The PDK used here is IHP SG13G2 with a modified .lib file: the timing, capacitance and power values were changed, while the .lef, .gds and wire RC files are unchanged. All results below are for the modified .lib, and differ from what the original PDK gives.

## config.mk

```make
export PLATFORM = ihp-sg13g2
export DESIGN_NAME = mod_top
export DESIGN_NICKNAME = d
export VERILOG_FILES = /design/src/rtl/mod_pkg.sv /design/src/rtl/mod_dp.sv /design/src/rtl/mod_top.sv /design/src/rtl/mod_cu.sv
export SDC_FILE = /design/constraint.sdc
export NUM_CORES = 1
export LEC_CHECK = 0
export ABC_CLOCK_PERIOD_IN_PS = 8100
export BUFFER_PORTS_ARGS = -buffer_cell sg13g2_buf_2
export CELL_PAD_IN_SITES_DETAIL_PLACEMENT = 1
export CELL_PAD_IN_SITES_GLOBAL_PLACEMENT = 1
export CORE_AREA = 30 30 217 257
export CTS_BUF_LIST = sg13g2_buf_4 sg13g2_buf_8
export DETAILED_ROUTE_END_ITERATION = 12
export DIE_AREA = 0 0 247 287
export GPL_ROUTABILITY_DRIVEN = 0
export HOLD_SLACK_MARGIN = 0.06
export LIB_FILES = /design/modified/sg13g2_stdcell_typ_1p20V_25C.lib
export MAX_ROUTING_LAYER = Metal4
export PLACE_DENSITY_LB_ADDON = 0.05
export SLEW_MARGIN = 30
export SYNTH_ARGS = -nofsm -noshare
export SYNTH_HDL_FRONTEND = slang
export SYNTH_SLANG_ARGS = --single-unit
```

## constraint.sdc

```tcl
create_clock -name clk -period 8.1 [get_ports clk]
set_input_delay 0 -clock clk [delete_from_list [all_inputs] [get_ports clk]]
set_output_delay 0 -clock clk [all_outputs]
set_load 0.02 [all_outputs]
```

## src/rtl/mod_pkg.sv

```systemverilog
// Shared width constant, state encoding and operand screening for the
// mod_cu / mod_dp repeated-subtraction divider pair.
package mod_pkg;

   localparam int WIDTH = 32;

   typedef enum logic [1:0] {
      IDLE  = 2'd0,
      CHECK = 2'd1,
      SUB   = 2'd2,
      DONE  = 2'd3
   } state_t;

   // Operands must be non-negative and the divisor non-zero.
   function automatic logic bad_operands(input logic [WIDTH-1:0] a,
                                         input logic [WIDTH-1:0] b);
      return (b == '0) || a[WIDTH-1] || b[WIDTH-1];
   endfunction

endpackage

```

## src/rtl/mod_dp.sv

```systemverilog
// Subtract datapath: temp = a - b, lt flags (a - b) - b as negative.
module mod_dp #(
   parameter int WIDTH = mod_pkg::WIDTH
) (
   input  logic [WIDTH-1:0] a,
   input  logic [WIDTH-1:0] b,
   output logic [WIDTH-1:0] temp,
   output logic             lt
);

   logic [WIDTH-1:0] diff2;

   assign temp  = a - b;
   assign diff2 = temp - b;
   assign lt    = diff2[WIDTH-1];

endmodule

```

## src/rtl/mod_top.sv

```systemverilog
// Pairs the mod_cu control unit with its mod_dp subtract datapath.
module mod_top #(
   parameter int WIDTH = mod_pkg::WIDTH
) (
   input  logic             clk,
   input  logic             rst_n,
   input  logic             start,
   input  logic [WIDTH-1:0] a_in,
   input  logic [WIDTH-1:0] b_in,
   output logic             busy,
   output logic             done,
   output logic [WIDTH-1:0] result,
   output logic [WIDTH-1:0] quotient,
   output logic             err
);

   logic [WIDTH-1:0] dp_a;
   logic [WIDTH-1:0] dp_b;
   logic [WIDTH-1:0] temp;
   logic             lt;

   mod_cu #(.WIDTH(WIDTH)) u_cu (
      .clk      (clk),
      .rst_n    (rst_n),
      .start    (start),
      .a_in     (a_in),
      .b_in     (b_in),
      .lt       (lt),
      .temp     (temp),
      .dp_a     (dp_a),
      .dp_b     (dp_b),
      .busy     (busy),
      .done     (done),
      .result   (result),
      .quotient (quotient),
      .err      (err)
   );

   mod_dp #(.WIDTH(WIDTH)) u_dp (
      .a    (dp_a),
      .b    (dp_b),
      .temp (temp),
      .lt   (lt)
   );

endmodule

```

## src/rtl/mod_cu.sv

```systemverilog
// Control unit for a modulo/divide-by-repeated-subtraction engine; drives the
// external subtract datapath and registers remainder, quotient and error flag.
module mod_cu #(
   parameter int WIDTH = mod_pkg::WIDTH
) (
   input  logic             clk,
   input  logic             rst_n,
   input  logic             start,
   input  logic [WIDTH-1:0] a_in,
   input  logic [WIDTH-1:0] b_in,
   input  logic             lt,
   input  logic [WIDTH-1:0] temp,
   output logic [WIDTH-1:0] dp_a,
   output logic [WIDTH-1:0] dp_b,
   output logic             busy,
   output logic             done,
   output logic [WIDTH-1:0] result,
   output logic [WIDTH-1:0] quotient,
   output logic             err
);

   import mod_pkg::state_t;
   import mod_pkg::IDLE;
   import mod_pkg::CHECK;
   import mod_pkg::SUB;
   import mod_pkg::DONE;
   import mod_pkg::bad_operands;

   state_t           state_reg;
   logic [WIDTH-1:0] rem_reg;
   logic [WIDTH-1:0] div_reg;
   logic [WIDTH-1:0] cnt_reg;
   logic [WIDTH-1:0] cnt_next;
   logic             busy_reg;
   logic             done_reg;
   logic             err_reg;
   logic [WIDTH-1:0] result_reg;
   logic [WIDTH-1:0] quot_reg;

   // The only adder owned by this block; shared by the counter and quotient load.
   assign cnt_next = cnt_reg + 1'b1;

   always_ff @(posedge clk or negedge rst_n) begin
      if (!rst_n) begin
         state_reg  <= IDLE;
         rem_reg    <= '0;
         div_reg    <= '0;
         cnt_reg    <= '0;
         busy_reg   <= 1'b0;
         done_reg   <= 1'b0;
         err_reg    <= 1'b0;
         result_reg <= '0;
         quot_reg   <= '0;
      end else begin
         done_reg <= 1'b0;
         case (state_reg)
            IDLE: begin
               if (start) begin
                  rem_reg  <= a_in;
                  div_reg  <= b_in;
                  cnt_reg  <= '0;
                  busy_reg <= 1'b1;
                  quot_reg <= '0;
                  if (bad_operands(a_in, b_in)) begin
                     err_reg    <= 1'b1;
                     result_reg <= a_in;
                     state_reg  <= DONE;
                  end else begin
                     err_reg    <= 1'b0;
                     result_reg <= '0;
                     state_reg  <= CHECK;
                  end
               end
            end
            CHECK: begin
               if (temp[WIDTH-1]) begin
                  result_reg <= rem_reg;
                  quot_reg   <= '0;
                  state_reg  <= DONE;
               end else begin
                  state_reg <= SUB;
               end
            end
            SUB: begin
               rem_reg <= temp;
               cnt_reg <= cnt_next;
               // lt looks one subtraction ahead, so temp is already the final remainder.
               if (lt) begin
                  result_reg <= temp;
                  quot_reg   <= cnt_next;
                  state_reg  <= DONE;
               end
            end
            DONE: begin
               done_reg  <= 1'b1;
               busy_reg  <= 1'b0;
               state_reg <= IDLE;
            end
            default: begin
               busy_reg  <= 1'b0;
               state_reg <= IDLE;
            end
         endcase
      end
   end

   assign dp_a     = rem_reg;
   assign dp_b     = div_reg;
   assign busy     = busy_reg;
   assign done     = done_reg;
   assign result   = result_reg;
   assign quotient = quot_reg;
   assign err      = err_reg;

   busy_matches_state: assert property (@(posedge clk) disable iff (!rst_n)
      busy_reg == (state_reg != IDLE));

   done_only_in_idle: assert property (@(posedge clk) disable iff (!rst_n)
      done_reg |-> (state_reg == IDLE));

   done_single_cycle: assert property (@(posedge clk) disable iff (!rst_n)
      done_reg |=> !done_reg);

endmodule

```

## ihp-sg13g2_excerpts/config.mk

```make
# From ihp-sg13g2/config.mk (excerpt)
# The design's config.mk overrides what is set with ?=.
export DONT_USE_CELLS += \
sg13g2_lgcp_1 \
sg13g2_sighold \
sg13g2_slgcp_1 \
sg13g2_dfrbp_2
export CORE_MARGIN ?= 17.5
export PLACE_DENSITY ?= 0.65
export MIN_ROUTING_LAYER    ?= Metal2
export MAX_ROUTING_LAYER    ?= Metal5
```

## ihp-sg13g2_excerpts/tech.lef

```lef
# From ihp-sg13g2/lef/sg13g2_tech.lef (excerpt)
LAYER Metal1
  TYPE ROUTING ;
  DIRECTION HORIZONTAL ;
  PITCH 0.42 ;
  WIDTH 0.16 ;
END Metal1
LAYER Metal2
  TYPE ROUTING ;
  DIRECTION VERTICAL ;
  PITCH 0.48 ;
  WIDTH 0.20 ;
END Metal2
LAYER Metal3
  TYPE ROUTING ;
  DIRECTION HORIZONTAL ;
  PITCH 0.42 ;
  WIDTH 0.20 ;
END Metal3
LAYER Metal4
  TYPE ROUTING ;
  DIRECTION VERTICAL ;
  PITCH 0.48 ;
  WIDTH 0.20 ;
END Metal4
LAYER Metal5
  TYPE ROUTING ;
  DIRECTION HORIZONTAL ;
  PITCH 0.42 ;
  WIDTH 0.20 ;
END Metal5
# From ihp-sg13g2/lef/sg13g2_stdcell.lef (excerpt)
SITE CoreSite
  CLASS CORE ;
  SIZE 0.48 BY 3.78 ;
END CoreSite
```

## ihp-sg13g2_excerpts/setRC.tcl

```tcl
# From ihp-sg13g2/setRC.tcl (excerpt)
# Resistance in kohm and capacitance in pF, per um of wire. Final timing uses extracted values instead.
set_layer_rc -layer Metal2 -resistance 2.53519E-03 -capacitance 1.69121E-04
set_layer_rc -layer Metal3 -resistance 1.54329E-03 -capacitance 1.82832E-04
set_layer_rc -layer Metal4 -resistance 6.31424E-04 -capacitance 1.66454E-04
set_layer_rc -layer Metal5 -resistance 6.84051E-04 -capacitance 8.57431E-05
set_wire_rc -signal -resistance 2.07259E-03 -capacitance 1.73072E-04
set_wire_rc -clock -resistance 2.48603E-03 -capacitance 1.44812E-04
```

## ihp-sg13g2_excerpts/modified/cells.lib

```liberty
/* modified .lib: these are not the original PDK's values */
/* An excerpt, not the whole library; the values are the modified ones that the flow read. It holds,
   for a selection of cell families, the type with the most total area after synthesis of the first
   run. It also covers part of the worst setup path after synthesis of the first run. Some of that
   path's arcs have their delay table, with only the index points near the path's slews and loads.
   Where several tables fit an arc's edges, the slowest sets its delay; tables that set no delay on
   this path are left out. Further tables are examples, with their first few index points only.
   Everything else is left out. */
/* /design/modified/sg13g2_stdcell_typ_1p20V_25C.lib (modified) */
library (sg13g2_stdcell_typ_1p20V_25C) {
  delay_model : table_lookup;
  capacitive_load_unit (1,pf);
  leakage_power_unit : "1pW";
  time_unit : "1ns";
  voltage_unit : "1V";
  nom_voltage : 1.2;
  power_lut_template (POWER_7x7ds1) {
    variable_1 : input_transition_time;
    variable_2 : total_output_net_capacitance;
  }
  lu_table_template (TIMING_DELAY_7x7ds1) {
    variable_1 : input_net_transition;
    variable_2 : total_output_net_capacitance;
  }
  power_lut_template (passive_POWER_7x1ds1) {
    variable_1 : input_transition_time;
  }
  cell (sg13g2_a21o_1) {
    area : 12.7008;
    pin (X) {
      direction : "output";
      function : "((A1*A2)+B1)";
      max_capacitance : 0.3;
      timing () {
        related_pin : "A2";
        timing_sense : positive_unate;
        timing_type : combinational;
        when : "!B1";
        cell_fall (TIMING_DELAY_7x7ds1) {
          index_1 ("0.0966, 0.174");
          index_2 ("0.001, 0.0234");
          values ( \
            "0.229339, 0.342679", \
            "0.267182, 0.382917" \
          );
        }
      }
    }
    pin (A1) {
      direction : "input";
      capacitance : 0.00244582;
    }
    pin (A2) {
      direction : "input";
      capacitance : 0.00252661;
    }
    pin (B1) {
      direction : "input";
      capacitance : 0.00236847;
    }
  }
  cell (sg13g2_a21oi_1) {
    area : 9.072;
    cell_leakage_power : 188.887;
    pin (Y) {
      direction : "output";
      function : "!((A1*A2)+B1)";
      max_capacitance : 0.3;
    }
    pin (A1) {
      direction : "input";
      capacitance : 0.00271253;
    }
    pin (A2) {
      direction : "input";
      capacitance : 0.00274454;
    }
    pin (B1) {
      direction : "input";
      capacitance : 0.00259046;
    }
  }
  cell (sg13g2_and2_1) {
    area : 9.072;
    cell_leakage_power : 165.132;
    pin (X) {
      direction : "output";
      function : "(A*B)";
      max_capacitance : 0.3;
    }
    pin (A) {
      direction : "input";
      capacitance : 0.00226288;
    }
    pin (B) {
      direction : "input";
      capacitance : 0.00225715;
    }
  }
  cell (sg13g2_and4_1) {
    area : 14.5152;
    pin (X) {
      direction : "output";
      function : "(A*B*C*D)";
      max_capacitance : 0.3;
      timing () {
        related_pin : "C";
        timing_sense : positive_unate;
        timing_type : combinational;
        cell_fall (TIMING_DELAY_7x7ds1) {
          index_1 ("0.0186, 0.0966, 0.174");
          index_2 ("0.001, 0.0234, 0.039");
          values ( \
            "0.119699, 0.215822, 0.273559", \
            "0.183222, 0.280609, 0.338557", \
            "0.227028, 0.326983, 0.384983" \
          );
        }
      }
    }
    pin (A) {
      direction : "input";
      capacitance : 0.0021091;
    }
    pin (B) {
      direction : "input";
      capacitance : 0.00222125;
    }
    pin (C) {
      direction : "input";
      capacitance : 0.00221716;
    }
    pin (D) {
      direction : "input";
      capacitance : 0.00222424;
    }
  }
  cell (sg13g2_buf_1) {
    area : 7.2576;
    cell_leakage_power : 143.412;
    pin (X) {
      direction : "output";
      function : "A";
      max_capacitance : 0.3;
      timing () {
        related_pin : "A";
        timing_sense : positive_unate;
        timing_type : combinational;
        cell_rise (TIMING_DELAY_7x7ds1) {
          index_1 ("0.0186, 0.0966, 0.174");
          index_2 ("0.001, 0.0234, 0.039");
          values ( \
            "0.0521859, 0.121081, 0.166836", \
            "0.087123, 0.156689, 0.202519", \
            "0.108977, 0.179318, 0.22506" \
          );
        }
      }
    }
    pin (A) {
      direction : "input";
      capacitance : 0.00237656;
    }
  }
  cell (sg13g2_dfrbpq_1) {
    area : 48.9888;
    cell_leakage_power : 878.088;
    pin (Q) {
      direction : "output";
      function : "IQ";
      max_capacitance : 0.3;
      timing () {
        related_pin : "CLK";
        timing_sense : non_unate;
        timing_type : rising_edge;
        cell_rise (TIMING_DELAY_7x7ds1) {
          index_1 ("0.0186, 0.0966, 0.174");
          index_2 ("0.001, 0.0234");
          values ( \
            "0.164128, 0.232634", \
            "0.203577, 0.272687", \
            "0.23053, 0.299513" \
          );
        }
      }
    }
    pin (CLK) {
      direction : "input";
      capacitance : 0.00249271;
      internal_power () {
        rise_power (passive_POWER_7x1ds1) {
          index_1 ("0.0186, 0.0966");
          values ( \
            "0.0104945, 0.0101275" \
          );
        }
      }
    }
    pin (D) {
      direction : "input";
      capacitance : 0.00127766;
    }
    pin (RESET_B) {
      direction : "input";
      capacitance : 0.00457799;
    }
    ff (IQ,IQN) {
      clear : "RESET_B'";
      clocked_on : "CLK";
      next_state : "D";
    }
  }
  cell (sg13g2_inv_1) {
    area : 5.4432;
    cell_leakage_power : 122.856;
    pin (Y) {
      direction : "output";
      function : "!(A)";
      max_capacitance : 0.3;
      timing () {
        related_pin : "A";
        timing_sense : negative_unate;
        timing_type : combinational;
        cell_rise (TIMING_DELAY_7x7ds1) {
          index_1 ("0.0186, 0.0966, 0.174");
          index_2 ("0.001, 0.0234, 0.039");
          values ( \
            "0.0277623, 0.114611, 0.172985", \
            "0.0537751, 0.171962, 0.232662", \
            "0.0667701, 0.217391, 0.28517" \
          );
        }
      }
    }
    pin (A) {
      direction : "input";
      capacitance : 0.00278143;
    }
  }
  cell (sg13g2_mux2_1) {
    area : 18.144;
    cell_leakage_power : 588.75;
    pin (X) {
      direction : "output";
      function : "(!S*A0)+(S*A1)";
      max_capacitance : 0.3;
      timing () {
        related_pin : "S";
        timing_sense : negative_unate;
        timing_type : combinational;
        when : "(A0 * !A1)";
        cell_fall (TIMING_DELAY_7x7ds1) {
          index_1 ("0.174, 0.3294, 0.6408");
          index_2 ("0.001, 0.0234");
          values ( \
            "0.289899, 0.38873", \
            "0.335673, 0.434644", \
            "0.402626, 0.501633" \
          );
        }
      }
    }
    pin (A0) {
      direction : "input";
      capacitance : 0.00230786;
    }
    pin (A1) {
      direction : "input";
      capacitance : 0.00239423;
    }
    pin (S) {
      direction : "input";
      capacitance : 0.00419176;
    }
  }
  cell (sg13g2_nand2_1) {
    area : 7.2576;
    cell_leakage_power : 108.057;
    pin (Y) {
      direction : "output";
      function : "!(A*B)";
      max_capacitance : 0.3;
      timing () {
        related_pin : "A";
        timing_sense : negative_unate;
        timing_type : combinational;
        cell_fall (TIMING_DELAY_7x7ds1) {
          index_1 ("0.0186, 0.0966");
          index_2 ("0.001, 0.0234");
          values ( \
            "0.0407016, 0.167592", \
            "0.0714571, 0.223559" \
          );
        }
      }
      internal_power () {
        related_pin : "B";
        rise_power (POWER_7x7ds1) {
          index_1 ("0.0186, 0.0966, 0.174");
          index_2 ("0.001, 0.0234");
          values ( \
            "0.00220587, 0.00237271", \
            "0.00203336, 0.00221878", \
            "0.00216492, 0.00214904" \
          );
        }
      }
    }
    pin (A) {
      direction : "input";
      capacitance : 0.00279935;
    }
    pin (B) {
      direction : "input";
      capacitance : 0.00288878;
    }
  }
  cell (sg13g2_nor2_1) {
    area : 7.2576;
    cell_leakage_power : 215.601;
    pin (Y) {
      direction : "output";
      function : "!(A+B)";
      max_capacitance : 0.3;
    }
    pin (A) {
      direction : "input";
      capacitance : 0.00325353;
    }
    pin (B) {
      direction : "input";
      capacitance : 0.00312339;
    }
  }
  cell (sg13g2_nor2b_2) {
    area : 12.7008;
    pin (Y) {
      direction : "output";
      function : "!(A+!B_N)";
      max_capacitance : 0.6;
      timing () {
        related_pin : "B_N";
        timing_sense : positive_unate;
        timing_type : combinational;
        cell_rise (TIMING_DELAY_7x7ds1) {
          index_1 ("0.0186, 0.0966, 0.174");
          index_2 ("0.001, 0.0468");
          values ( \
            "0.147688, 0.402286", \
            "0.219178, 0.473999", \
            "0.26664, 0.522952" \
          );
        }
      }
    }
    pin (A) {
      direction : "input";
      capacitance : 0.00606867;
    }
    pin (B_N) {
      direction : "input";
      capacitance : 0.0028681;
    }
  }
  cell (sg13g2_o21ai_1) {
    area : 9.072;
    cell_leakage_power : 301.403;
    pin (Y) {
      direction : "output";
      function : "!((A1+A2)*B1)";
      max_capacitance : 0.3;
      timing () {
        related_pin : "A1";
        timing_sense : negative_unate;
        timing_type : combinational;
        cell_rise (TIMING_DELAY_7x7ds1) {
          index_1 ("0.0186, 0.0966, 0.174");
          index_2 ("0.001, 0.0234");
          values ( \
            "0.104273, 0.348858", \
            "0.148743, 0.39941", \
            "0.177659, 0.442673" \
          );
        }
      }
      internal_power () {
        related_pin : "B1";
        rise_power (POWER_7x7ds1) {
          index_1 ("0.0186, 0.0966");
          index_2 ("0.001, 0.0234, 0.039");
          values ( \
            "0.00245112, 0.00319442, 0.00318338", \
            "0.00222914, 0.00285281, 0.00290921" \
          );
        }
      }
    }
    pin (A1) {
      direction : "input";
      capacitance : 0.00367499;
    }
    pin (A2) {
      direction : "input";
      capacitance : 0.00364125;
    }
    pin (B1) {
      direction : "input";
      capacitance : 0.0034985;
    }
  }
  cell (sg13g2_or2_1) {
    area : 9.072;
    cell_leakage_power : 255.067;
    pin (X) {
      direction : "output";
      function : "(A+B)";
      max_capacitance : 0.3;
      timing () {
        related_pin : "B";
        timing_sense : positive_unate;
        timing_type : combinational;
        cell_rise (TIMING_DELAY_7x7ds1) {
          index_1 ("0.0186, 0.0966");
          index_2 ("0.001, 0.0234");
          values ( \
            "0.0542783, 0.122529", \
            "0.0898192, 0.158794" \
          );
        }
      }
    }
    pin (A) {
      direction : "input";
      capacitance : 0.0025675;
    }
    pin (B) {
      direction : "input";
      capacitance : 0.002389;
    }
  }
  cell (sg13g2_xnor2_1) {
    area : 14.5152;
    cell_leakage_power : 321.366;
    pin (Y) {
      direction : "output";
      function : "!(A^B)";
      max_capacitance : 0.3;
    }
    pin (A) {
      direction : "input";
      capacitance : 0.00505961;
    }
    pin (B) {
      direction : "input";
      capacitance : 0.00457948;
    }
  }
  cell (sg13g2_xor2_1) {
    area : 14.5152;
    pin (X) {
      direction : "output";
      function : "(A^B)";
      max_capacitance : 0.3;
      timing () {
        related_pin : "B";
        timing_sense : positive_unate;
        timing_type : combinational;
        when : "!A";
        cell_fall (TIMING_DELAY_7x7ds1) {
          index_1 ("0.0966, 0.174, 0.3294");
          index_2 ("0.001, 0.0234");
          values ( \
            "0.117787, 0.183261", \
            "0.140105, 0.207226", \
            "0.171745, 0.242143" \
          );
        }
      }
    }
    pin (A) {
      direction : "input";
      capacitance : 0.00517074;
    }
    pin (B) {
      direction : "input";
      capacitance : 0.00462205;
    }
  }
}
```

Results with the modified .lib:
* Yosys cells after proc, flatten, opt, wreduce, memory -nomap -nowiden
Cells that the tools add are included.
** Storage, ports and cells
- Register bits after elaboration :: 165
- Input bits :: 67
- Word-level logic and storage cells :: 51
** Operators by class
- Add/subtract/negate cells :: 3
- Equality and inequality tests :: 6
- Mux-type cells :: 21
- Reductions and logical operators :: 12
** Operator list (count)
- $mux 32 :: 8
- $pmux 32 s3 :: 2
- $pmux 32 s2 :: 2
- $sub 32x32->32 :: 2
- $add 32x1->32 const B :: 1
- $logic_not 32->1 :: 1
- $pmux 2 s4 :: 1
- $reduce_and 2->1 :: 4
- $mux 2 :: 3
- $eq 2x2->1 const B :: 2
- $mux 1 :: 4
- $ne 2x1->1 const B :: 2
- $reduce_and 4->1 :: 1
- $reduce_bool 2->1 :: 2
- $reduce_bool 3->1 :: 1
- $eq 2x1->1 const B :: 1
- $logic_not 2->1 :: 1
- $logic_or 1x1->1 :: 2
- $ne 2x2->1 const B :: 1
- $pmux 1 s2 :: 1

* Depth between registers and ports, before layout
Gate-level depths: netlist of the first run.
- Depth in word-level cells :: 6
- Gate-level depth with buffers :: 23

* Cells and area by module
From an unflattened synthesis of the first run, not the netlist that was laid out.
** Second synthesis, totals
- Cell total of the unflattened synthesis :: 1406
- Area, all modules :: 20324.5 µm²
** By module, submodules not included
- mod_cu :: times used 1, cells an instance 855, area each 14821.8 µm²
- mod_dp :: times used 1, cells an instance 551, area each 5502.7 µm²

* Worst setup path before layout of the first run
OpenSTA, ideal clock, no wires.
- Path kind :: register to register
- Start point :: register u_cu.div_reg[0], in the netlist u_cu.dp_b[0]
- End point :: register u_cu.result_reg[10], in the netlist u_cu.result[10]
- Data arrival time :: 4272 ps
- Setup slack :: 3698 ps
- Cell stages (with the launch flop) :: 22
- Buffers on the path :: 5
- Cells stage by stage :: dfrbpq_1 -> nor2b_2 -> buf_4 -> a221oi_1 -> a21o_1 -> o21ai_1 -> and4_1 -> or2_1 -> buf_1 -> o21ai_1 -> xor2_1 -> and4_1 -> nor4_1 -> o21ai_1 -> o21ai_1 -> mux2_1 -> o21ai_1 -> buf_1 -> nand2_1 -> buf_8 -> buf_8 -> mux2_1
** Between the ends
- Cells in the longest elaborated chain, start to end :: 4
- Elaborated cells between the ends (all ways) :: 7
** Ends and longest elaborated chain
- start, declared :: RTL line mod_cu.sv:31 : logic [WIDTH-1:0] div_reg;
- start signal, assigned :: RTL line mod_cu.sv:60 : div_reg <= b_in;
- $sub 32x32->32 :: RTL line mod_dp.sv:13 : assign temp = a - b;
- $sub 32x32->32 :: RTL line mod_dp.sv:14 : assign diff2 = temp - b;
- $ne 2x1->1 (no line)
- $reduce_and 4->1 (no line)
- end signal, assigned :: RTL line mod_cu.sv:66 : result_reg <= a_in;
- end signal, assigned :: RTL line mod_cu.sv:77 : result_reg <= rem_reg;
- end signal, assigned :: RTL line mod_cu.sv:89 : result_reg <= temp;
- end, declared :: RTL line mod_cu.sv:37 : logic [WIDTH-1:0] result_reg;
Parallel ways exist; a longest one is shown, timed or not. The select of a mux whose other input is x is not followed.
A chain may end at the register's enable or synchronous reset.

* Worst setup path after layout of the first run
- Start point :: register u_cu.div_reg[0], in the netlist u_cu.dp_b[0]
- End point :: register u_cu.result_reg[19], in the netlist u_cu.result[19]
The elaborated chain is that of the path after synthesis.

* Cells and area after synthesis of the first run, for the excerpt's cell types
** Cells by type
- dfrbpq_1 :: count 165, area of all instances 8083.2 µm²
- o21ai_1 :: count 209, area of all instances 1896.0 µm²
- nand2_1 :: count 175, area of all instances 1270.1 µm²
- mux2_1 :: count 61, area of all instances 1106.8 µm²
- xnor2_1 :: count 72, area of all instances 1045.1 µm²
- buf_1 :: count 123, area of all instances 892.7 µm²
- a21oi_1 :: count 91, area of all instances 825.6 µm²
- nor2_1 :: count 95, area of all instances 689.5 µm²
- xor2_1 :: count 25, area of all instances 362.9 µm²
- inv_1 :: count 60, area of all instances 326.6 µm²
- and2_1 :: count 35, area of all instances 317.5 µm²
- a21o_1 :: count 21, area of all instances 266.7 µm²
- and4_1 :: count 9, area of all instances 130.6 µm²
- or2_1 :: count 12, area of all instances 108.9 µm²
- nor2b_2 :: count 2, area of all instances 25.4 µm²
- types not in the excerpt (18) :: count 338, area of all instances 3617.8 µm²
- total :: count 1493, area of all instances 20965.2 µm²

* Slew, load and delay along the worst setup path after synthesis of the first run
OpenSTA, ideal clock, no wires.
** Launch
- Path kind :: register to register
- Launch clock arrival :: 0.0000 ns
** Arc by arc
- dfrbpq_1 :: timing arc CLK -> Q, transitions rise -> rise, input transition 0.0000 ns, fanout 5, load 0.0158 pF, arc delay 0.1999 ns
- nor2b_2 :: timing arc B_N -> Y, transitions rise -> rise, input transition 0.0776 ns, fanout 1, load 0.0040 pF, arc delay 0.2188 ns
- buf_4 :: timing arc A -> X, transitions rise -> rise, input transition 0.0784 ns, fanout 9, load 0.0282 pF, arc delay 0.1316 ns
- a221oi_1 :: timing arc B2 -> Y, transitions rise -> fall, input transition 0.0493 ns, fanout 2, load 0.0052 pF, arc delay 0.1392 ns
- a21o_1 :: timing arc A2 -> X, transitions fall -> fall, input transition 0.1508 ns, fanout 3, load 0.0107 pF, arc delay 0.3058 ns
- o21ai_1 :: timing arc A1 -> Y, transitions fall -> rise, input transition 0.0891 ns, fanout 5, load 0.0136 pF, arc delay 0.2854 ns
- and4_1 :: timing arc C -> X, transitions rise -> rise, input transition 0.2700 ns, fanout 2, load 0.0056 pF, arc delay 0.3682 ns
- or2_1 :: timing arc B -> X, transitions rise -> rise, input transition 0.0880 ns, fanout 1, load 0.0024 pF, arc delay 0.0902 ns
- buf_1 :: timing arc A -> X, transitions rise -> rise, input transition 0.0271 ns, fanout 8, load 0.0277 pF, arc delay 0.1377 ns
- o21ai_1 :: timing arc A1 -> Y, transitions rise -> fall, input transition 0.1272 ns, fanout 3, load 0.0137 pF, arc delay 0.2202 ns
- xor2_1 :: timing arc B -> X, transitions fall -> fall, input transition 0.1664 ns, fanout 2, load 0.0052 pF, arc delay 0.1505 ns
- and4_1 :: timing arc C -> X, transitions fall -> fall, input transition 0.0980 ns, fanout 1, load 0.0032 pF, arc delay 0.1937 ns
- nor4_1 :: timing arc A -> Y, transitions fall -> rise, input transition 0.0435 ns, fanout 1, load 0.0038 pF, arc delay 0.2968 ns
- o21ai_1 :: timing arc A2 -> Y, transitions rise -> fall, input transition 0.2455 ns, fanout 1, load 0.0036 pF, arc delay 0.1528 ns
- o21ai_1 :: timing arc A1 -> Y, transitions fall -> rise, input transition 0.0996 ns, fanout 3, load 0.0127 pF, arc delay 0.2810 ns
- mux2_1 :: timing arc S -> X, transitions rise -> fall, input transition 0.2621 ns, fanout 1, load 0.0036 pF, arc delay 0.3272 ns
- o21ai_1 :: timing arc A1 -> Y, transitions fall -> rise, input transition 0.0560 ns, fanout 1, load 0.0024 pF, arc delay 0.1412 ns
- buf_1 :: timing arc A -> X, transitions rise -> rise, input transition 0.1037 ns, fanout 5, load 0.0123 pF, arc delay 0.1243 ns
- nand2_1 :: timing arc A -> Y, transitions rise -> fall, input transition 0.0649 ns, fanout 1, load 0.0088 pF, arc delay 0.1086 ns
- buf_8 :: timing arc A -> X, transitions fall -> fall, input transition 0.1008 ns, fanout 8, load 0.0473 pF, arc delay 0.1241 ns
- buf_8 :: timing arc A -> X, transitions fall -> fall, input transition 0.0374 ns, fanout 10, load 0.0415 pF, arc delay 0.0906 ns
- mux2_1 :: timing arc S -> X, transitions fall -> rise, input transition 0.0331 ns, fanout 1, load 0.0013 pF, arc delay 0.1839 ns
** At the end point
- Data arrival time :: 4.2716 ns
- Required time :: 7.9692 ns
- Setup slack :: 3.6976 ns

Results with the modified .lib:
==> reports/metrics.yaml, run 1 <==
outcome:
  status: "finished with violations"
  violations: "max-fanout violations"
sta:
  setup_viol: 0
  post-route-min-period_ns: 7.00
  worst_pin_slew_ns: 0.950
  fin_crit_sh: 0.865
  tns_ns: 0
  fin_skew_ns: 0.0112
  rsz0062_at_grt: "no"
  slew_headroom: 0.621
  finalHoldViolations: 0
  drv_slew: 0
  fmax_mhz: 143
  drv_fanout: 1
grt:
  grt_pass1_vias: 11800
  grt_remaining_overflow: 0
  grt_pass1_wl_mm: 86.8
  antenna_found_initial: 0
  grt_max_degree: 17
  grt_util_all_layers: 0.147
critical_path:
  slowest_stage: "nand3_1"
  worstReg2RegEnd: "u_cu.result[19]$_DFFE_PN0P_"
  r2r_cells: 18
  worstPathCellList: "nor2b_2, a221oi_1, a21o_1, o21ai_1, nand3_1, nor3_1, or2_1, a22oi_1, nor3_1, a221oi_1, nor4_1, o21ai_1, mux2_1, o21ai_1, nand2_1, buf_1, buf_1, mux2_1"
  r2r_start: "u_cu.dp_b[0]$_DFFE_PN0P_"
  slowest_delay_ns: 0.64
  crit_path_frequent_cell: "o21ai_1"
  critPathTopFamily: "simple AND/OR/NAND/NOR gates"
  critPathCaptureType: "flop"
  critPathMaxFanout: 8
  start_kind: "flop"
  r2r_slack_ns: 1.10
  critPathKind: "reg -> reg"
  crit_arrival_ns: 7.19
  required_ns: 8.29
  crit_buf_inv: 2
logic_synthesis:
  synth_area_sq_mm: 0.0210
  yosys_warnings: 1
  ys.flop_type: "dfrbpq_1"
  yosysSeqAreaShare: 0.386
  synth_cell_type_count: 33
  syn_inst: 1493
  synth_nets: 1560
  syn_avg_cell_area_sq_um: 14.0
  yosys_register_bits: 165
floorplan:
  coreArea_sq_mm: 0.0416
  die_area_sq_mm: 0.0709
  io_pins: 134
  num_rows: 59
  initial_utilization: 0.504
  tap_cells: 0
  die_w_um: 247
  chipHeight_um: 287
job:
  max-cap-violations: 0
place:
  hpwl_mm: 44.9
  port_buffers: 133
routing:
  vias: 11500
  detail_route.wl_per_cell_um: 33.6
  drt-total-wl_mm: 57.6
  avgViaCountPerCell: 6.73
  drt_first_iter_violations: 728
  antenna_left: 0
  dr.pass1.iters: 5
  drc: 0
clock_tree:
  cts.clk_slew.worst_paths_ns: 0.03
  cts_sinks: 165
  h-tree-depth: 5
  cts_tree: "built"
  cts_buffers: 49
  cts_buffer_depth: 3
  cts_root_buf: "buf_8"
  cts_resized: 0
  clock_latency_ns: 0.33
finish:
  fin_nets: 1780
  antenna_cells: 0
  synthToLayoutAreaGrowth_pct: 14.4
  layout-drive-gt1-share: 0.111
hold_path:
  min_to: "u_cu.dp_a[17]$_DFFE_PN0P_"
  min_delay_path_depth: 3
  hp-start: "a_in[17]"
  worstHoldPathType: "in -> reg"
## worst min-delay path: stages
cell and delay [ns]:
buf_2 0.07, a221oi_1 0.14, a21oi_1 0.10
## timing repair
action	in CTS	in global routing
setup endpoints to repair	0	0
hold buffers	55	0
hold endpoints to repair	58	0
setup buffers	0	0
## metrics by stage
stage | utilization | area, sq um | std cells | setup slack (ns) | hold slack [ns]
after detailed placement | 0.526 | 21900 | 1607 | 1.30 | 0.227
after CTS | 0.576 | 24000 | 1716 | 1.23 | 0.0642
after floorplan | - | 21000 | 1493 | 3.70 | 0.102
after global placement | 0.526 | 21900 | 1607 | 1.50 | 0.218
after global routing | 0.576 | 24000 | 1716 | 0.494 | 0.0637
final | 0.576 | 24000 | 1716 | 1.10 | 0.0510
## area by class of cell
type                            count  area, sq um
Clock buffer                       49         1160
Clock inverter                      5         27.2
Fill cell                        2838        17700
Inverter                           62          341
Multi-Input combinational cell   1121        11400
Sequential cell                   165         8080
Timing Repair Buffer              314         3020
## cell families after synthesis
group                     after synthesis  synth area share
AOI/OAI and AO/OA                     412             0.196
xor gates and xnor gates               97            0.0672
and+or+nand+nor                       551             0.226
DFF                                   165             0.386
buffers and inverters                 207            0.0724
muxes                                  61            0.0528
## worst max path at each step
stage | to | depth (start not counted) | startpoint
after floorplan | u_cu.result[10]$_DFFE_PN0P_ | 21 | u_cu.dp_b[0]$_DFFE_PN0P_
after global placement | u_cu.result[19]$_DFFE_PN0P_ | 16 | u_cu.dp_b[0]$_DFFE_PN0P_
after detailed placement | u_cu.result[19]$_DFFE_PN0P_ | 18 | u_cu.dp_b[0]$_DFFE_PN0P_
after CTS | u_cu.result[14]$_DFFE_PN0P_ | 18 | u_cu.dp_b[0]$_DFFE_PN0P_
after global routing | u_cu.result[19]$_DFFE_PN0P_ | 18 | u_cu.dp_b[0]$_DFFE_PN0P_
final | u_cu.result[19]$_DFFE_PN0P_ | 18 | u_cu.dp_b[0]$_DFFE_PN0P_
## routing by layer
layer   routed length (um)  vias up  GRT usage
Metal1                   -     5729          -
Metal2               31400     5511      0.277
Metal3               23700      308      0.155
Metal4                2530        0    0.00529
Metal5                   0        -          -
## synthesized netlist by cell type (36+ instances only)
| library cell | number | area (sq um) |
|---|---|---|
| a221oi_1 | 36 | 523 |
| nand2b_1 | 40 | 363 |
| nor3_1 | 36 | 327 |
| a21oi_1 | 91 | 826 |
| o21ai_1 | 209 | 1900 |
| inv_1 | 60 | 327 |
| buf_1 | 123 | 893 |
| dfrbpq_1 | 165 | 8080 |
| nor2_1 | 95 | 689 |
| a22oi_1 | 52 | 564 |
| nand3_1 | 58 | 526 |
| nand2_1 | 175 | 1270 |
| mux2_1 | 61 | 1110 |
| xnor2_1 | 72 | 1050 |
## cell usage in the layout (no fill, tap or decap), drive strengths merged
master	n
and3	12
nand4	16
a22oi	52
or3	4
xor2	25
xnor2	72
and4	9
dlygate4sd3	55
a221oi	36
nand2	175
a21o	21
and2	35
a21oi	94
or4	5
nand2b	40
dfrbpq	165
nand3b	6
o21ai	209
buf	308
nor2b	32
nand3	58
mux2	61
nor2	96
inv	67
nor3	36
nor4	15
or2	12
Power of run 1 is not shown: default switching activity piles up to over one toggle a cycle in this logic, so the estimate is an artifact.
==> run 2: changes to the inputs <==
--- a/config.mk
+++ b/config.mk
@@ -6,7 +6,7 @@
 export NUM_CORES = 1
 export LEC_CHECK = 0
 export ABC_CLOCK_PERIOD_IN_PS = 8100
-export BUFFER_PORTS_ARGS = -buffer_cell sg13g2_buf_2
+export BUFFER_PORTS_ARGS = -buffer_cell sg13g2_buf_4
 export CELL_PAD_IN_SITES_DETAIL_PLACEMENT = 1
 export CELL_PAD_IN_SITES_GLOBAL_PLACEMENT = 1
 export CORE_AREA = 30 30 217 257
Results with the modified .lib:
==> run 2 against run 1 <==
The run still ends with max-fanout violations unresolved. Utilization is 1.9 points higher. Non-clock buffer count up 1. First-iteration DRC count grew 5.5%. Die area is the same. Final area grew 3.3%. Sequential share of layout area fell by 1.1 points. Final cell count barely moved. Wire length grew 0.15%. Clock skew fell by 0.00087 ns. Worst setup slack better by 0.23 ns. Highest routed layer unchanged. Hold slack better by 0.040 ns. Critical path type unchanged. Count of clock-buffer cells in the layout did not move.
==> reports/metrics.yaml, run 2 (synthesis gave the netlist of run 1 again) <==
clock_tree:
  cts_buffers: 49  # unchanged
  clock_latency_ns: 0.33  # about the same
  cts_root_buf: "buf_8"
  cts_resized: 0  # unchanged
  cts_buffer_depth: 3  # unchanged
  cts.clk_slew.worst_paths_ns: 0.03  # about the same
  h-tree-depth: 5  # unchanged
  cts_tree: "built"
  cts_sinks: 165  # unchanged
finish:
  fin_area_sq_mm: 0.0248  # +3.3%
  fin_cells: 1717  # +0.058%
  regArea_sq_mm: 0.00808  # unchanged
  synthToLayoutAreaGrowth_pct: 18.2
  fin_nets: 1781  # +0.056%
  fill_cells: 2815  # -0.81%
  multi_input_area_sq_mm: 0.0114  # unchanged
  layout-drive-gt1-share: 0.111  # about the same
  mostFrequentLayoutCells: "o21ai_1 (209), nand2_1 (175), dfrbpq_1 (165), buf_4 (133), buf_1 (121)"
  antenna_cells: 0  # unchanged
  layout_commonest_cell: "o21ai_1"
critical_path:
  setup.worst_path.start: "u_cu.dp_b[0]$_DFFE_PN0P_"
  start_kind: "flop"
  r2r_cells: 19  # +1
  crit_arrival_ns: 6.97  # -0.22 ns
  required_ns: 8.30  # about the same
  critPathCaptureType: "flop"
  r2r_start: "u_cu.dp_b[0]$_DFFE_PN0P_"
  critPathKind: "reg -> reg"
  r2r_slack_ns: 1.33  # +0.23 ns
  critPathMaxFanout: 8  # unchanged
  worstReg2RegEnd: "u_cu.result[18]$_DFFE_PN0P_"
outcome:
  violations: "max-fanout violations"
  status: "finished with violations"
routing:
  drt-total-wl_mm: 57.7  # +0.15%
  avgViaCountPerCell: 6.82  # +1.3%
  vias: 11700  # +1.4%
  metal3WireLength_mm: 23.6  # -0.37%
  drt_first_iter_violations: 768  # +5.5%
  metal4_length_mm: 2.85  # +12%
  detail_route.wl_per_cell_um: 33.6  # about the same
  antenna_left: 0  # unchanged
  dr.pass1.iters: 5  # unchanged
  drc: 0  # unchanged
  topRoutingLayerUsed: "Metal4"
  wl_metal2_mm: 31.3  # -0.44%
sta:
  fin_crit_sh: 0.836  # -0.0284
  tns_ns: 0  # unchanged
  drv_slew: 0  # unchanged
  fin_skew_ns: 0.0103  # -0.000867 ns
  setup_slack_ns: 1.33  # +0.230 ns
  rsz0062_at_grt: "no"
  slew_headroom: 0.614  # -0.00746
  setup_viol: 0  # unchanged
  finalHoldViolations: 0  # unchanged
  fmax_mhz: 148  # +3.4%
  post-route-min-period_ns: 6.77  # -0.230 ns
  worst_pin_slew_ns: 0.969  # +0.0187 ns
  drv_fanout: 1  # unchanged
floorplan:
  initial_utilization: 0.504  # unchanged
  die_w_um: 247  # unchanged
  die_area_sq_mm: 0.0709  # unchanged
  chipHeight_um: 287  # unchanged
  num_rows: 59  # unchanged
  tap_cells: 0  # unchanged
  io_pins: 134  # unchanged
  coreArea_sq_mm: 0.0416  # unchanged
hold_path:
  worstHoldPathType: "in -> reg"
  min_delay_path_depth: 4  # +1
  hp-start: "a_in[5]"
  min_to: "u_cu.dp_a[5]$_DFFE_PN0P_"
place:
  pre_cts_ws_ns: 1.46  # +0.168 ns
  place_inst: 1602  # -0.31%
  post_dp_cell_area_sq_mm: 0.0226  # +3.1%
  hpwl_mm: 45.0  # +0.22%
  port_buffers: 133  # unchanged
grt:
  grt_pass1_wl_mm: 87.8  # +1.2%
  grt_util_all_layers: 0.147  # +0.000748
  grt_pass1_vias: 11900  # +1.1%
  antenna_found_initial: 0  # unchanged
  grt_remaining_overflow: 0  # unchanged
  grt_max_degree: 17  # unchanged
job:
  max-cap-violations: 0  # unchanged
-- run 2: changes by cell type in the layout (fill, tap and decap cells not counted) --
| cell | delta |
|---|---|
| dlygate4sd3_1 | +6 |
| buf_4 | +133 |
| buf_2 | -133 |
| buf_1 | -5 |
-- run 2: final cells by class --
type,instances,share of cell area
clock inverter,5,0.00110
multi-input combinational,1121,0.459
sequential,165,0.326
timing repair buffer,315,0.154
clock buffer,49,0.0466
inverter,62,0.0138
-- run 2: worst max path at each step --
stage / endpoint / slack, ns / depth (start not counted)
finish: u_cu.result[18]$_DFFE_PN0P_ / 1.33 / 19
CTS: u_cu.result[14]$_DFFE_PN0P_ / 1.43 / 19
floorplan: u_cu.result[10]$_DFFE_PN0P_ / 3.70 / 21
global route: u_cu.result[18]$_DFFE_PN0P_ / 0.61 / 19
global placement: u_cu.result[19]$_DFFE_PN0P_ / 1.73 / 19
detailed placement: u_cu.result[19]$_DFFE_PN0P_ / 1.46 / 19
-- run 2: through the flow --
step                utilization  hold WS, ns
CTS                       0.595       0.0644
detailed placement        0.543        0.219
floorplan                     -        0.102
global route              0.595       0.0738
finish                    0.595       0.0914
global placement          0.543        0.213
-- run 2: timing repair --
| item | 4_1_cts | 5_1_grt |
|---|---|---|
| endpoints found under the hold margin | 71 | 0 |
| hold buffers | 61 | 0 |
| setup buffers | 0 | 0 |
| endpoints found under the setup margin | 0 | 0 |
-- run 2: per-layer routing --
layer   global-route usage  vias up
Metal1                   -     5739
Metal2               0.281     5666
Metal3               0.152      304
Metal4             0.00726        0
Metal5                   -        -
-- run 2: worst max-delay path: stages (launching register included) --
cell and delay (ns):
dfrbpq_1 0.23, nor2b_2 0.31, a221oi_1 0.24, a21o_1 0.36
o21ai_1 0.39, nand3_1 0.62, o21ai_1 0.66, a22oi_1 0.46
o21ai_1 0.48, a21oi_2 0.43, nor2_2 0.32, a21oi_1 0.16
xnor2_1 0.19, o21ai_1 0.15, a21oi_2 0.31, nand2_1 0.44
buf_1 0.22, buf_1 0.17, buf_1 0.22, mux2_1 0.29
Power of run 2 is left out for the same reason.
==> run 3: changes to the inputs <==
--- a/config.mk
+++ b/config.mk
@@ -5,14 +5,14 @@
 export SDC_FILE = /design/constraint.sdc
 export NUM_CORES = 1
 export LEC_CHECK = 0
-export ABC_CLOCK_PERIOD_IN_PS = 8100
+export ABC_CLOCK_PERIOD_IN_PS = 6200
 export BUFFER_PORTS_ARGS = -buffer_cell sg13g2_buf_4
 export CELL_PAD_IN_SITES_DETAIL_PLACEMENT = 1
 export CELL_PAD_IN_SITES_GLOBAL_PLACEMENT = 1
-export CORE_AREA = 30 30 217 257
+export CORE_AREA = 30 30 233 276
 export CTS_BUF_LIST = sg13g2_buf_4 sg13g2_buf_8
 export DETAILED_ROUTE_END_ITERATION = 12
-export DIE_AREA = 0 0 247 287
+export DIE_AREA = 0 0 263 306
 export GPL_ROUTABILITY_DRIVEN = 0
 export HOLD_SLACK_MARGIN = 0.06
 export LIB_FILES = /design/modified/sg13g2_stdcell_typ_1p20V_25C.lib
==> constraint.sdc (replaced) <==
create_clock -name clk -period 6.2 [get_ports clk]
set_input_delay 0 -clock clk [delete_from_list [all_inputs] [get_ports clk]]
set_output_delay 0 -clock clk [all_outputs]
set_load 0.02 [all_outputs]
Results with the modified .lib:
==> run 3 against run 2 <==
Non-clock buffer count grew 21. The run still ends with max-fanout violations unresolved. Fmax grew 21%. Critical endpoint is now u_cu.result[10]$_DFFE_PN0P_. Final cell count grew 1.2%. Register-to-register slack lost 0.72 ns.
==> reports/metrics.yaml, run 3 (synthesis gave the netlist of run 1 again) <==
outcome:
  status: "finished with violations"
  violations: "max-fanout violations"
critical_path:
  slowest_stage: "a221oi_1"
  crit_buf_inv: 4  # +1
  start_kind: "flop"
  required_ns: 6.39  # -1.91 ns
  crit_arrival_ns: 5.79  # -1.18 ns
  slowest_delay_ns: 0.42  # -0.24 ns
  critPathMaxFanout: 8  # unchanged
  crit_path_frequent_cell: "o21ai_1"
  critPathCaptureType: "flop"
  worstPathCellList: "buf_1, nor2b_2, a221oi_1, a221oi_1, nor2b_1, a21o_1, a21oi_2, o21ai_1, a22oi_1, a21oi_1, a21o_1, nor4_1, o21ai_1, buf_2, mux2_1, o21ai_1, nand2_1, buf_2, buf_1, mux2_1"
  critPathKind: "reg -> reg"
  critPathTopFamily: "compound AO/OA/AOI/OAI gates"
floorplan:
  coreArea_sq_mm: 0.0498  # +20%
  die_w_um: 263  # +6.5%
  die_area_sq_mm: 0.0805  # +14%
  io_pins: 134  # unchanged
  tap_cells: 0  # unchanged
  initial_utilization: 0.421  # -0.0822
  num_rows: 65  # +10%
  chipHeight_um: 306  # +6.6%
sta:
  fmax_mhz: 179  # +21%
  setup_viol: 0  # unchanged
  drv_slew: 0  # unchanged
  tns_ns: 0  # unchanged
  post-route-min-period_ns: 5.59  # -1.18 ns
  fin_crit_sh: 0.902  # +0.0661
  slew_headroom: 0.505  # -0.109
  rsz0062_at_grt: "no"
  finalHoldViolations: 0  # unchanged
  fin_skew_ns: 0.0126  # +0.00233 ns
  drv_fanout: 1  # unchanged
  worst_pin_slew_ns: 1.24  # +0.272 ns
hold_path:
  worstHoldPathType: "in -> reg"
clock_tree:
  cts_root_buf: "buf_8"
  cts.clk_slew.worst_paths_ns: 0.03  # about the same
  h-tree-depth: 5  # unchanged
  cts_buffer_depth: 3  # unchanged
  cts_tree: "built"
  cts_sinks: 165  # unchanged
  cts_buffers: 49  # unchanged
  clock_latency_ns: 0.34  # about the same
grt:
  antenna_found_initial: 0  # unchanged
  grt_util_all_layers: 0.130  # -0.0170
  grt_pass1_vias: 12000  # +0.62%
  grt_remaining_overflow: 0  # unchanged
  grt_max_degree: 17  # unchanged
  grt_pass1_wl_mm: 87.6  # -0.19%
place:
  hpwl_mm: 46.1  # +2.4%
  port_buffers: 133  # unchanged
finish:
  final_util: 0.502  # -0.0932
  layout-drive-gt1-share: 0.115  # +0.00442
  mostFrequentLayoutCells: "o21ai_1 (209), nand2_1 (175), dfrbpq_1 (165), buf_4 (133), buf_1 (129)"
  antenna_cells: 0  # unchanged
  layout_commonest_cell: "o21ai_1"
  synthToLayoutAreaGrowth_pct: 19.1
  fin_nets: 1802  # +1.2%
routing:
  avgViaCountPerCell: 6.65  # -2.5%
  detail_route.wl_per_cell_um: 33.5  # -0.32%
  drt_first_iter_violations: 685  # -11%
  antenna_left: 0  # unchanged
  vias: 11600  # -1.3%
  drt-total-wl_mm: 58.2  # +0.90%
  drc: 0  # unchanged
  dr.pass1.iters: 5  # unchanged
job:
  max-cap-violations: 0  # unchanged
==> run 3: cell types whose count changed in the layout (fill, tap and decap cells not counted) <==
cell / previous run / this run
buf_1: 121 / 129
dlygate4sd3_1: 61 / 64
buf_2: 0 / 10
==> run 3: worst paths after layout <==
check                                              from                            to  slack (ns)  depth (start not counted)
max                           u_cu.dp_b[20]$_DFFE_PN0P_   u_cu.result[10]$_DFFE_PN0P_        0.61                         20
min                                            a_in[13]     u_cu.dp_a[13]$_DFFE_PN0P_        0.09                          3
max reg2reg                   u_cu.dp_b[20]$_DFFE_PN0P_   u_cu.result[10]$_DFFE_PN0P_        0.61                         20
min reg2reg                u_cu.quotient[9]$_DFFE_PN0P_  u_cu.quotient[9]$_DFFE_PN0P_        0.34                          2
max in group asynchronous                         rst_n      u_cu.dp_b[5]$_DFFE_PN0P_        4.71                          6
min in group asynchronous                         rst_n    u_cu.result[0]$_DFFE_PN0P_        0.30                          2
==> run 3: layer usage <==
| metal | wire, um | track usage |
|---|---|---|
| Metal2 | 31600 | 0.238 |
| Metal3 | 24600 | 0.144 |
| Metal4 | 2060 | 0.00491 |
| Metal5 | 0 | - |
==> run 3: final cells by class <==
class | instances | area, sq um
multi-input cells | 1121 | 11400
clock buffers | 49 | 1160
fillers | 3438 | 24800
inverters | 62 | 341
flip-flops and latches | 165 | 8080
repair buffers | 336 | 4000
clock inverters | 5 | 27.2
==> run 3: repair_timing <==
action,4_1_cts,5_1_grt
hold buffers,64,0
gates resized for setup,0,0
endpoints found under the hold margin,73,0
setup buffers,0,5
setup endpoints to repair,0,65
==> run 3: tightest hold or removal path: cells and delay by family <==
| family | cells | cell delay, ns |
|---|---|---|
| buf+inv | 1 | 0.07 |
| compound gates | 2 | 0.27 |
==> run 3: stage by stage <==
step           setup slack [ns]  hold slack, ns  std cells  cell area, sq um
2_1_floorplan              1.80           0.102       1493             21000
3_3_place_gp              0.352           0.217       1615             22700
4_1_cts                   0.183          0.0635       1733             24900
6_report                  0.605          0.0901       1738             25000
5_1_grt                  0.0156          0.0672       1738             25000
3_5_place_dp              0.193           0.225       1615             22700
Power of run 3 is left out for the same reason.
